### config.mk
export PLATFORM = ihp-sg13g2
export DESIGN_NAME = dtc_seq_eval
export DESIGN_NICKNAME = d
export VERILOG_FILES = /design/src/rtl/dtc_seq_eval.sv
export SDC_FILE = /design/constraint.sdc
export NUM_CORES = 1
export LEC_CHECK = 0
export BUFFER_PORTS_ARGS = -buffer_cell sg13g2_buf_2
export CAP_MARGIN = 10
export CORE_AREA = 18 18 429 432
export CTS_BUF_LIST = sg13g2_buf_8
export CTS_CLUSTER_DIAMETER = 50
export DETAILED_ROUTE_END_ITERATION = 16
export DIE_AREA = 0 0 447 450
export PLACE_DENSITY = 0.46
export SLEW_MARGIN = 20
export SYNTH_ARGS = -nofsm -noshare
export SYNTH_HDL_FRONTEND = slang
export SYNTH_SLANG_ARGS = --single-unit
### constraint.sdc
create_clock -name clk -period 1.8 [get_ports clk]
set_input_delay 0.36 -clock clk [delete_from_list [all_inputs] [get_ports clk]]
set_output_delay 0.36 -clock clk [all_outputs]
set_load 0.01 [all_outputs]
### src/rtl/dtc_seq_eval.sv
// dtc_seq_eval: register-based decision tree walked one level per clock.
// The node table is loaded through a config port while idle. Each accepted
// feature vector is walked from the root at address 0, and the leaf class
// (or an abort flag) is presented over a valid/ready handshake.
module dtc_seq_eval #(
  parameter int  INPUT_WIDTH = 8,
  parameter int  CLASS_WIDTH = 2,
  parameter int  MAX_NODES   = 32,
  parameter int  MAX_DEPTH   = 8,
  localparam int FW          = $clog2(INPUT_WIDTH),
  localparam int AW          = $clog2(MAX_NODES),
  localparam int NODE_W      = 1 + FW + 2*AW + CLASS_WIDTH,
  localparam int DW          = $clog2(MAX_DEPTH+1)
) (
  input  logic                   clk,
  input  logic                   rst,
  input  logic                   cfg_we,
  input  logic [AW-1:0]          cfg_addr,
  input  logic [NODE_W-1:0]      cfg_data,
  output logic                   cfg_busy,
  input  logic                   in_valid,
  output logic                   in_ready,
  input  logic [INPUT_WIDTH-1:0] inp,
  output logic                   out_valid,
  input  logic                   out_ready,
  output logic [CLASS_WIDTH-1:0] out_class,
  output logic                   out_err,
  output logic [DW-1:0]          out_depth
);

  typedef enum logic [1:0] {IDLE, WALK, DONE} state_t;

  state_t                   state_q, state_d;
  logic [NODE_W-1:0]        node_tab [MAX_NODES];
  logic [INPUT_WIDTH-1:0]   inp_q;
  logic [AW-1:0]            ptr_q, ptr_d;
  logic [DW-1:0]            depth_q, depth_d;

  logic [NODE_W-1:0]        node;
  logic                     n_leaf;
  logic [FW-1:0]            n_feat;
  logic [AW-1:0]            n_c1, n_c0;
  logic [CLASS_WIDTH-1:0]   n_cls;
  logic                     ptr_bad, feat_ok, sel_bit, depth_max;
  logic                     accept, load_out, res_err;
  logic [CLASS_WIDTH-1:0]   res_cls;

  assign in_ready  = (state_q == IDLE);
  assign cfg_busy  = (state_q != IDLE);
  assign out_valid = (state_q == DONE);
  assign accept    = in_valid && (state_q == IDLE);

  // Decode the node currently addressed by the walk pointer
  always_comb begin
    node    = '0;
    ptr_bad = ({1'b0, ptr_q} >= (AW+1)'(MAX_NODES));
    if (!ptr_bad) node = node_tab[ptr_q];
    n_leaf    = node[NODE_W-1];
    n_feat    = node[NODE_W-2 -: FW];
    n_c1      = node[2*AW+CLASS_WIDTH-1 -: AW];
    n_c0      = node[AW+CLASS_WIDTH-1 -: AW];
    n_cls     = node[CLASS_WIDTH-1:0];
    feat_ok   = ({1'b0, n_feat} < (FW+1)'(INPUT_WIDTH));
    sel_bit   = feat_ok ? inp_q[n_feat] : 1'b0;
    depth_max = (depth_q == DW'(MAX_DEPTH));
  end

  // Next-state and walk-step logic; abort checks are prioritised bad pointer, leaf, depth
  always_comb begin
    state_d  = state_q;
    ptr_d    = ptr_q;
    depth_d  = depth_q;
    load_out = 1'b0;
    res_cls  = '0;
    res_err  = 1'b0;
    case (state_q)
      IDLE: begin
        if (in_valid) begin
          state_d = WALK;
          ptr_d   = '0;
          depth_d = '0;
        end
      end
      WALK: begin
        if (ptr_bad) begin
          state_d  = DONE;
          load_out = 1'b1;
          res_err  = 1'b1;
        end else if (n_leaf) begin
          state_d  = DONE;
          load_out = 1'b1;
          res_cls  = n_cls;
        end else if (depth_max) begin
          state_d  = DONE;
          load_out = 1'b1;
          res_err  = 1'b1;
        end else begin
          ptr_d   = sel_bit ? n_c1 : n_c0;
          depth_d = depth_q + DW'(1);
        end
      end
      DONE: begin
        if (out_ready) state_d = IDLE;
      end
      default: state_d = IDLE;
    endcase
  end

  // State register
  always_ff @(posedge clk) begin
    if (rst) state_q <= IDLE;
    else     state_q <= state_d;
  end

  // Walk datapath: captured features, pointer and depth counter
  always_ff @(posedge clk) begin
    if (rst) begin
      inp_q   <= '0;
      ptr_q   <= '0;
      depth_q <= '0;
    end else begin
      if (accept) inp_q <= inp;
      ptr_q   <= ptr_d;
      depth_q <= depth_d;
    end
  end

  // Result registers, loaded only on entry to DONE so they hold under backpressure
  always_ff @(posedge clk) begin
    if (rst) begin
      out_class <= '0;
      out_err   <= 1'b0;
      out_depth <= '0;
    end else if (load_out) begin
      out_class <= res_cls;
      out_err   <= res_err;
      out_depth <= depth_q;
    end
  end

  // Node table: reset to leaf/class 0, writable only while idle
  always_ff @(posedge clk) begin
    if (rst) begin
      for (int unsigned i = 0; i < MAX_NODES; i++)
        node_tab[i] <= {1'b1, {(NODE_W-1){1'b0}}};
    end else if (cfg_we && (state_q == IDLE)) begin
      node_tab[cfg_addr] <= cfg_data;
    end
  end

endmodule

==> flow_metrics.py, run 1 <==
metrics = {
    "detailed_routing": {
        "dr.pass1.iters": 5,
        "drt_wl_total_um": 110000,
        "drc": 0,
        "viasPerCell": 5.60,
        "wl_per_cell_um": 32.1,
        "metal4_length_um": 884,
        "wl_metal3_um": 52000,
        "metal2_length_um": 57200,
        "num_vias": 19200,
        "drt_iter0_markers": 749,
        "drtAntennaViolNets": 0,
    },
    "final_layout": {
        "instances_no_fill": 3430,
        "fin_util_pct": 35.8,
        "final_cell_mix": "tiehi (543), dfrbpq_1 (541), nand2_1 (306), o21ai_1 (296), nand2b_1 (260)",
        "layout_commonest_cell": "tiehi",
        "diodes": 0,
        "areaGrowthSynthToFinish_pct": 20.2,
        "final_nets": 3386,
        "drive_gt1_share_pct": 12.5,
    },
    "job": {
        "cap_violations": 0,
    },
    "sta": {
        "fin_setup_tns_ns": -1.56,
        "worst_pin_slew_ns": 0.446,
        "fin_skew_ns": 0.0193,
        "max-slew-margin-rel_pct": 82.2,
        "drv_fanout": 1,
        "fmax_mhz": 501,
        "setup_viol": 10,
        "fin_crit_ns": 1.99,
        "slew_viol_final": 0,
        "finalCritPeriodShare_pct": 111,
        "grt_setup_unrepaired": "true",
        "whs_ns": 0.134,
        "report.final.hold_viol_count": 0,
        "worst_slack_ns": -0.195,
    },
    "critical_path": {
        "max_stage_delay_ns": 0.30,
        "cp.required_ns": 2.07,
        "path_max_fanout": 8,
        "cp_cell_sequence": "buf_8 -> buf_16 -> mux2_1 -> o21ai_1 -> nor4_1 -> nor4_2 -> buf_2 -> mux2_1 -> mux4_1 -> buf_8 -> buf_1 -> mux2_1 -> o21ai_1",
        "critPathArrivalTime_ns": 2.27,
        "worst-setup-path-type": "reg -> reg",
        "cpMaxStageDelayCell": "mux4_1",
        "start_kind": "flip-flop",
        "cp_top_family": "multiplexers",
        "path_buf_inv": 5,
        "reg2reg_slack_ns": -0.19,
        "crit_path_end_kind": "flip-flop",
        "cpMostUsedCell": "mux2_1",
    },
    "synthesis": {
        "synth_top_area_share_pct": 52.8,
        "syn-mean-instance-area_um2": 20.1,
        "yosysSeqAreaShare_pct": 52.8,
        "ys_types": 31,
        "ys_ff_latch": 543,
        "yosys.area.top_type": "dfrbpq_1",
        "yosysWarnings": 1,
        "synth_area_leaders": "dfrbpq_1 (53%), mux4_1 (11%), mux2_1 (9.2%)",
        "synthesis.area_um2": 50300,
        "synth_cells": 2504,
    },
    "die": {
        "taps": 0,
        "die_h_um": 450,
        "fp-row-count": 109,
        "core_area_um2": 169000,
        "start_util_pct": 29.8,
        "die_w_um": 447,
        "die_area_um2": 201000,
        "io_pins": 44,
    },
    "global_routing": {
        "grt_use_total_pct": 7.04,
        "grt_antenna_before_repair": 0,
        "grt-ovfl-total": 0,
        "grt_pass1_vias": 20900,
        "grt_pass1_wl_um": 162000,
        "grt_max_degree": 17,
    },
    "clocking": {
        "clk_latency_ns": 0.41,
        "cts_tree": "done",
        "cts_made_buffers": 122,
        "cts_root_buffer": "buf_8",
        "clock_path_buffers": 3,
        "clock-sinks": 543,
        "clkTransAtPathRegs_ns": 0.03,
        "htreeDepth": 4,
    },
    "run_status": {
        "violations": "fanout limit, setup timing",
        "status": "complete, but fails checks",
    },
    "pwr": {
        "ir_worst_vdd_v": 0.0406,
        "leakage_nw": 7100,
        "power_density_nw_per_um2": 444,
        "finalPower_mw": 26.9,
    },
    "placement": {
        "dp_cells": 3218,
        "place.gp.congestion": 0.463,
        "port_buffers": 43,
        "hpwlAfterDp_um": 83200,
    },
    "worst_hold_path": {
        "hold_path.class": "in -> reg",
    },
}
[timing repair]
item	CTS	global route
pin swaps	2	10
setup buffers	4	6
setup endpoints to repair	17	134
resized for setup	8	13
hold buffers	0	0
[per-layer routing]
layer,part of all wire [%],global-route usage (%)
Metal5,0,0
Metal3,47,12.2
Metal2,52,16.4
Metal4,0.80,0.0145
[worst reg2reg max path, stage delays in order, from the launching register on]
cell	delay, ns
dfrbpq_2	0.19
buf_8	0.09
buf_16	0.09
mux2_1	0.17
o21ai_1	0.10
nor4_1	0.07
nor4_2	0.15
buf_2	0.13
mux2_1	0.17
mux4_1	0.30
buf_8	0.13
buf_1	0.07
mux2_1	0.12
o21ai_1	0.10
[per-stage QoR]
stage / setup slack [ns] / instance area [um^2]
finish: -0.195 / 60500
global route: -0.337 / 60500
global placement: -0.247 / 56500
CTS: -0.218 / 60400
floorplan: 0.121 / 54300
detailed placement: -0.210 / 56500
[synthesized netlist by cell type (all sizes together)]
master / number
dfrbpq: 543
nand2: 307
o21ai: 296
buf: 285
nand2b: 261
mux2: 255
nor2b: 245
mux4: 147
a21oi: 48
nor2: 35
nor3: 29
inv: 16
nor4: 8
and2: 6
nand3: 6
a22oi: 4
nand3b: 4
or2: 4
xnor2: 2
and3: 1
nand4: 1
tiehi: 1
[flip-flops by register name, summed over array words and instances, names as in the netlist, named ones only]
register / count
node_tab: 512
inp_q: 8
ptr_q: 5
depth_q: 4
out_depth: 4
out_class: 2
state_q: 2
out_err: 1
[worst paths after layout]
path | start | endpoint | depth (start not counted)
worst max-delay path | flip-flop | ptr_q[3]$_SDFFE_PP0P_ | 13
worst min-delay path | inp[4] | inp_q[4]$_SDFFE_PP0P_ | 3
worst max register to register | flip-flop | ptr_q[3]$_SDFFE_PP0P_ | 13
worst min register to register | ptr_q[4]$_SDFFE_PP0P_ | ptr_q[4]$_SDFFE_PP0P_ | 2
[cell type report]
type,instances,area (um^2)
clock buffer,140,3300
clock inverter,62,448
fill,10600,109000
inverter,16,88.9
multi-input combinational,1659,21200
sequential,543,26600
tie,543,3940
timing repair buffer,467,4930
[power by group]
part	internal (mW)	switching (mW)	total (mW)
clock network	5.86	3.87	9.74
registers	16.3	0.0309	16.4
logic	0.284	0.495	0.779
[kinds of logic (layout without fill, tap and decap cells)]
group                  Yosys count  in the layout  share of synthesized area (%)
buffers and inverters          301            685                           5.21
other                            1            543                         0.0144
AND/OR/NAND/NOR                907            907                           15.3
multiplexers                   402            402                           20.3
XOR/XNOR                         2              2                         0.0577
flip-flops                     543            543                           52.8
AO/OA/AOI/OAI                  348            348                           6.29
Power figures use the tool's default switching activity.
==> inputs of run 2 (changes only) <==
--- a/config.mk
+++ b/config.mk
@@ -6,11 +6,12 @@
 export NUM_CORES = 1
 export LEC_CHECK = 0
+export ABC_AREA = 1
 export BUFFER_PORTS_ARGS = -buffer_cell sg13g2_buf_2
 export CAP_MARGIN = 10
-export CORE_AREA = 18 18 429 432
+export CORE_AREA = 18 18 426 429
 export CTS_BUF_LIST = sg13g2_buf_8
 export CTS_CLUSTER_DIAMETER = 50
 export DETAILED_ROUTE_END_ITERATION = 16
-export DIE_AREA = 0 0 447 450
+export DIE_AREA = 0 0 444 447
 export PLACE_DENSITY = 0.46
 export SLEW_MARGIN = 20
==> constraint.sdc (replaced) <==
create_clock -name clk -period 1.8 [get_ports clk]
set_input_delay 0.36 -clock clk [delete_from_list [all_inputs] [get_ports clk]]
set_output_delay 0.36 -clock clk [all_outputs]
set_load 0.05 [all_outputs]
==> run 2 against run 1 <==
Cell count rose by 22%. First-iteration DRC count rose by 87%. The flow still finishes with violations (fanout limit, setup timing). Combinational power rose by 16%. Critical path depth rose by 1. Critical path type unchanged. Largest power group unchanged. Die area fell by 1.3%. Utilization rose by 0.60 points. Hold slack improved by 0.032 ns. Area after synthesis fell by 1.5%. Global-route usage rose by 1.7 points. Wire length rose by 23%.
==> flow_metrics.py, run 2 <==
metrics = {
    "clocking": {
        "cts_made_buffers": 124,
        "clock_path_buffers": 3,
        "postCtsHoldBufs": 0,
        "cts_root_buffer": "buf_8",
        "clock-sinks": 543,
        "cts_tree": "done",
        "clkTransAtPathRegs_ns": 0.03,
        "clk_latency_ns": 0.41,
        "htreeDepth": 4,
    },
    "pwr": {
        "leakage_nw": 6880,
        "swShare_pct": 17.6,
        "finalPower_mw": 27.5,
        "switchingPower_mw": 4.83,
        "power_density_nw_per_um2": 454,
        "p_int_mw": 22.7,
        "pwr-share-clk_pct": 37.2,
        "seqPwrFrac_pct": 59.5,
        "ir_worst_vdd_v": 0.0132,
        "comb_power_share_pct": 3.3,
    },
    "synthesis": {
        "ys_top_cells_by_count": "nand2_1 (585), o21ai_1 (566), dfrbpq_1 (543), nand3_1 (363), nand2b_1 (334)",
        "ys_ff_latch": 543,
        "synth_ff_type": "dfrbpq_1",
        "synth.most_common_cell": "nand2_1",
        "synth_cells": 3124,
        "yosys.area.top_type": "dfrbpq_1",
        "synth_area_leaders": "dfrbpq_1 (54%), o21ai_1 (10%), nand2_1 (8.6%)",
        "synthesis.area_um2": 49600,
        "syn-mean-instance-area_um2": 15.9,
        "ys_types": 32,
        "yosysWarnings": 1,
        "synth_top_area_share_pct": 53.7,
        "yosysSeqAreaShare_pct": 53.7,
    },
    "critical_path": {
        "cpMaxStageDelayCell": "nand3_1",
        "reg2reg_slack_ns": -0.07,
        "start_kind": "flip-flop",
        "cp.required_ns": 2.08,
        "cpMostUsedCell": "nand3_1",
        "critPathArrivalTime_ns": 2.15,
        "max_stage_delay_ns": 0.22,
        "crit_path_end_kind": "flip-flop",
        "cp_cell_sequence": "buf_8 -> buf_1 -> buf_1 -> buf_1 -> nand2b_1 -> nand3_1 -> nand3_1 -> buf_4 -> nand3_1 -> nand3_1 -> nand2_1 -> nand3_1 -> nand3_1 -> a21oi_2",
        "worst-setup-path-type": "reg -> reg",
        "path_max_fanout": 8,
    },
    "sta": {
        "worst_slack_ns": -0.0698,
        "slew_viol_final": 0,
        "whs_ns": 0.166,
        "report.final.hold_viol_count": 0,
        "drv_fanout": 1,
        "grt_setup_unrepaired": "true",
        "worst_pin_slew_ns": 0.547,
        "finalCritPeriodShare_pct": 104,
        "fmax_mhz": 535,
        "fin_skew_ns": 0.0183,
        "max-slew-margin-rel_pct": 78.2,
        "setup_viol": 11,
        "fin_crit_ns": 1.87,
    },
    "placement": {
        "place.gp.congestion": 0.494,
        "hpwlAfterDp_um": 104000,
        "port_buffers": 43,
    },
    "final_layout": {
        "layout_commonest_cell": "nand2_1",
        "final_nets": 4134,
        "final_cell_mix": "nand2_1 (580), o21ai_1 (566), tiehi (543), dfrbpq_1 (541), nand3_1 (363)",
        "drive_gt1_share_pct": 13.9,
        "layout.area.seq_um2": 26600,
        "top_register": "node_tab",
        "nFillCells": 10900,
        "diodes": 0,
        "areaGrowthSynthToFinish_pct": 22.1,
        "largest_reg_flops": 512,
        "top_regs": "node_tab x512, inp_q x8, ptr_q x5",
        "multi_input_area_um2": 18300,
    },
    "detailed_routing": {
        "dr.pass1.iters": 5,
        "wl_metal3_um": 62500,
        "drc": 0,
        "metal2_length_um": 68900,
        "viasPerCell": 5.65,
        "wl_per_cell_um": 32.4,
        "metal4_length_um": 3970,
        "drt_wl_total_um": 135000,
        "drt_iter0_markers": 1401,
        "drtAntennaViolNets": 0,
        "num_vias": 23600,
    },
    "global_routing": {
        "grt_use_total_pct": 8.76,
        "grt_antenna_before_repair": 1,
        "grt-ovfl-total": 0,
        "grt_pass1_vias": 24500,
        "grt_pass1_wl_um": 195000,
        "grt_max_degree": 17,
    },
    "die": {
        "start_util_pct": 29.8,
        "io_pins": 44,
        "die_area_um2": 198000,
        "core_area_um2": 166000,
        "taps": 0,
        "die_h_um": 447,
        "die_w_um": 444,
        "fp-row-count": 108,
    },
    "run_status": {
        "status": "complete, but fails checks",
        "violations": "fanout limit, setup timing",
    },
    "job": {
        "cap_violations": 0,
    },
    "worst_hold_path": {
        "hold_path.class": "in -> reg",
    },
}
==> run 2: changes by cell type in the layout (fill, tap and decap cells not counted), sizes merged, moves of 152 or more <==
cell	before	now
buf	607	759
mux2	255	2
nand2	307	597
nand3	6	363
nor2b	245	7
o21ai	296	566
==> run 2: metal layers <==
metal	vias up	global-route usage, %	part of all wire [%]
Metal5	-	0	0.019
Metal4	8	0.237	2.9
Metal3	433	14.8	46
Metal2	11000	20.5	51
Metal1	12200	-	-
==> run 2: through the flow <==
stage / util (%) / setup slack, ns / cell area, um^2 / cells / setup TNS, ns
finish: 36.4 / -0.0698 / 60500 / 4185 / -0.499
CTS: 36.2 / -0.0478 / 60200 / 4180 / -0.432
global placement: 33.7 / -0.161 / 56000 / 3965 / -7.03
floorplan: - / 0.315 / 53500 / 3666 / 0
detailed placement: 33.7 / -0.313 / 56100 / 3967 / -7.97
global route: 36.4 / -0.250 / 60500 / 4185 / -2.79
==> run 2: layout make-up <==
cell class	count	share of cell area (%)
flip-flops and latches	543	44.0
multi-input cells	2116	30.3
clock buffers	144	5.61
tie cells	543	6.51
repair buffers	615	11.2
clock inverters	67	0.935
inverters	157	1.50
==> run 2: path summary, 6_finish.rpt <==
check                                                    from                       endpoint  depth (start not counted)
worst max-delay path                                flip-flop                      flip-flop                         14
worst min-delay path                                out_ready        state_q[1]$_SDFFE_PP0P_                          3
worst max register to register                      flip-flop                      flip-flop                         14
worst min register to register  node_tab[14][4]$_SDFFCE_PN0P_  node_tab[14][4]$_SDFFCE_PN0P_                          2
==> run 2: cells by family (layout without fill, tap and decap cells) <==
logic type	count (synthesis)	after routing	share of synthesized area, %
DFF	543	543	53.7
muxes	2	2	0.0732
other	1	543	0.0146
and+or+nand+nor	1377	1377	23.0
buffers and inverters	464	983	9.45
AOI/OAI and AO/OA	737	737	13.8
==> run 2: timing repair <==
item	4_1_cts	5_1_grt
endpoints found under the setup margin	17	85
pin swaps	17	21
setup buffers	2	6
resized for setup	23	43
==> run 2: power groups by stage <==
stage / Sequential [mW] / Combinational (mW) / Clock (mW)
floorplan: 16.5 / 0.499 / 0
global placement: 16.5 / 0.896 / 0
detailed placement: 16.5 / 0.893 / 0
CTS: 16.4 / 0.902 / 10.3
global route: 16.4 / 1.02 / 10.8
finish: 16.4 / 0.904 / 10.2
==> run 2: critical path: cells and delay by family, from the launching register on <==
family | cells | cell delay (ns)
compound gates | 1 | 0.08
buf+inv | 5 | 0.61
flops | 1 | 0.20
simple gates | 8 | 0.86
==> inputs of run 3 (changes only) <==
CAP_MARGIN = default   (was 10)
SKIP_LAST_GASP = 1   (was default)
==> run 3 against run 2 <==
The flow still finishes with violations (fanout limit, setup timing). Largest power group unchanged. Via count about the same. Fmax decreased by 1.3%. First-iteration DRC count is 1.9% lower. Register-to-register slack got worse by 0.02 ns. Clock power about the same. Hold slack worse by 0.0010 ns. Flip-flop and latch count unchanged. Wire length barely moved. Die area unchanged. Sequential power about the same.
==> flow_metrics.py, run 3 (synthesis gave the netlist of run 2 again) <==
metrics = {
    "detailed_routing": {
        "drtAntennaViolNets": 0,
        "wl_metal3_um": 62800,
        "drt_wl_total_um": 136000,
        "metal4_length_um": 4050,
        "viasPerCell": 5.64,
        "wl_per_cell_um": 32.3,
        "num_vias": 23600,
        "drt_iter0_markers": 1375,
        "dr.pass1.iters": 5,
        "drc": 0,
        "metal2_length_um": 68700,
    },
    "clocking": {
        "cts_root_buffer": "buf_8",
        "clk_latency_ns": 0.41,
        "cts_tree": "done",
        "clkTransAtPathRegs_ns": 0.03,
        "cts_made_buffers": 124,
        "clock-sinks": 543,
        "htreeDepth": 4,
        "clock_path_buffers": 3,
    },
    "pwr": {
        "ir_worst_vdd_v": 0.0131,
        "finalPower_mw": 27.5,
        "leakage_nw": 6880,
        "power_density_nw_per_um2": 454,
        "swShare_pct": 17.5,
        "switchingPower_mw": 4.81,
        "comb_power_share_pct": 3.3,
        "pwr-share-clk_pct": 37.1,
        "p_int_mw": 22.7,
        "seqPwrFrac_pct": 59.6,
    },
    "critical_path": {
        "cpMostUsedCell": "nand3_1",
        "path_max_fanout": 8,
        "cp.required_ns": 2.08,
        "cpMaxStageDelayCell": "dfrbpq_2",
        "reg2reg_slack_ns": -0.09,
        "ff2ff_path_depth": 21,
        "critPathArrivalTime_ns": 2.17,
        "crit_path_end_kind": "flip-flop",
        "path_buf_inv": 7,
        "cp_top_family": "simple AND/OR/NAND/NOR gates",
        "start_kind": "flip-flop",
        "max_stage_delay_ns": 0.20,
        "cp_cell_sequence": "buf_8 -> buf_16 -> buf_2 -> buf_8 -> buf_1 -> nor2_2 -> nor2b_1 -> nand2_1 -> nand3_1 -> nand3_1 -> nand3_1 -> buf_4 -> nand2_2 -> nand2_1 -> nand3_1 -> nand2_2 -> nand2_2 -> buf_4 -> nand3_1 -> nand3_1 -> a21oi_2",
        "worst-setup-path-type": "reg -> reg",
    },
    "die": {
        "fp-row-count": 108,
        "start_util_pct": 29.8,
        "die_h_um": 447,
        "taps": 0,
        "core_area_um2": 166000,
        "io_pins": 44,
        "die_area_um2": 198000,
        "die_w_um": 444,
    },
    "sta": {
        "report.final.hold_viol_count": 0,
        "setup_viol": 15,
        "fin_skew_ns": 0.0167,
        "fin_setup_tns_ns": -0.715,
        "worst_pin_slew_ns": 0.532,
        "grt_setup_unrepaired": "true",
        "drv_fanout": 1,
        "whs_ns": 0.165,
        "finalCritPeriodShare_pct": 105,
        "fin_crit_ns": 1.89,
        "max-slew-margin-rel_pct": 78.8,
        "worst_slack_ns": -0.0935,
        "fmax_mhz": 528,
        "slew_viol_final": 0,
    },
    "final_layout": {
        "largest_reg_flops": 512,
        "areaGrowthSynthToFinish_pct": 22.2,
        "instances_no_fill": 4193,
        "fin_util_pct": 36.4,
        "top_regs": "node_tab x512, inp_q x8, ptr_q x5",
        "diodes": 0,
        "layout_commonest_cell": "nand2_1",
        "final_nets": 4142,
        "top_register": "node_tab",
        "final_cell_mix": "nand2_1 (579), o21ai_1 (566), tiehi (543), dfrbpq_1 (541), nand3_1 (363)",
        "drive_gt1_share_pct": 13.8,
        "design_area_um2": 60600,
    },
    "worst_hold_path": {
        "min_to": "state_q[1]$_SDFFE_PP0P_",
        "whs_path_depth": 3,
        "hold_path.class": "in -> reg",
        "worst_hold_startpoint": "out_ready",
    },
    "placement": {
        "postPlaceCellArea_um2": 56100,
        "hpwlAfterDp_um": 104000,
        "dp_slack_ns": -0.313,
        "place.gp.congestion": 0.494,
        "port_buffers": 43,
        "dp_cells": 3967,
    },
    "global_routing": {
        "grt_pass1_wl_um": 195000,
        "grt-ovfl-total": 0,
        "grt_use_total_pct": 8.75,
        "grt_antenna_before_repair": 1,
        "grt_max_degree": 17,
        "grt_pass1_vias": 24400,
    },
    "run_status": {
        "violations": "fanout limit, setup timing",
        "status": "complete, but fails checks",
    },
    "job": {
        "cap_violations": 0,
    },
}
run 3: changes by cell type in the layout (fill, tap and decap cells not counted), moves of 2 or more:
cell / change
buf_1: +10
buf_16: +3
buf_2: +2
buf_4: +4
buf_8: -11
run 3: tightest hold or removal path, stage by stage:
cell	delay (ns)
buf_2	0.05
nand2b_1	0.06
a21oi_1	0.05
run 3: power by group through the flow:
stage	clock network [mW]	logic (mW)	registers, mW
final	10.2	0.907	16.4
after global routing	10.8	1.02	16.4
after CTS	10.3	0.899	16.4
after detailed placement	0	0.893	16.5
after global placement	0	0.896	16.5
after floorplan	0	0.499	16.5
run 3: cell type report:
cell class	instances	area, um^2
clock buffer	144	3400
clock inverter	67	566
fill	10900	106000
inverter	157	909
multi-input combinational	2116	18300
sequential	543	26600
tie	543	3940
timing repair buffer	623	6790
run 3: repair_timing:
action	CTS	global route
hold endpoints to repair	0	0
pin swaps	11	32
endpoints found under the setup margin	17	84
setup buffers	2	15
resized for setup	14	44
hold buffers	0	0
run 3: worst max path at each step:
| stage | to | cells past startpoint | slack (ns) |
|---|---|---|---|
| floorplan | depth_q[3]$_SDFFE_PP0P_ | 16 | 0.31 |
| global placement | node_tab[11][5]$_SDFFCE_PN0P_ | 12 | -0.16 |
| detailed placement | out_class[1]$_SDFFE_PP0P_ | 15 | -0.31 |
| CTS | ptr_q[1]$_SDFFE_PP0P_ | 20 | -0.08 |
| global route | ptr_q[3]$_SDFFE_PP0P_ | 17 | -0.27 |
| finish | flip-flop | 21 | -0.09 |
run 3: routing by layer:
metal / global-route usage, % / vias to the layer above / share of wire (%)
Metal5: 0 / - / 0.019
Metal4: 0.237 / 6 / 3.0
Metal3: 14.8 / 422 / 46
Metal2: 20.5 / 11000 / 51
Metal1: - / 12300 / -
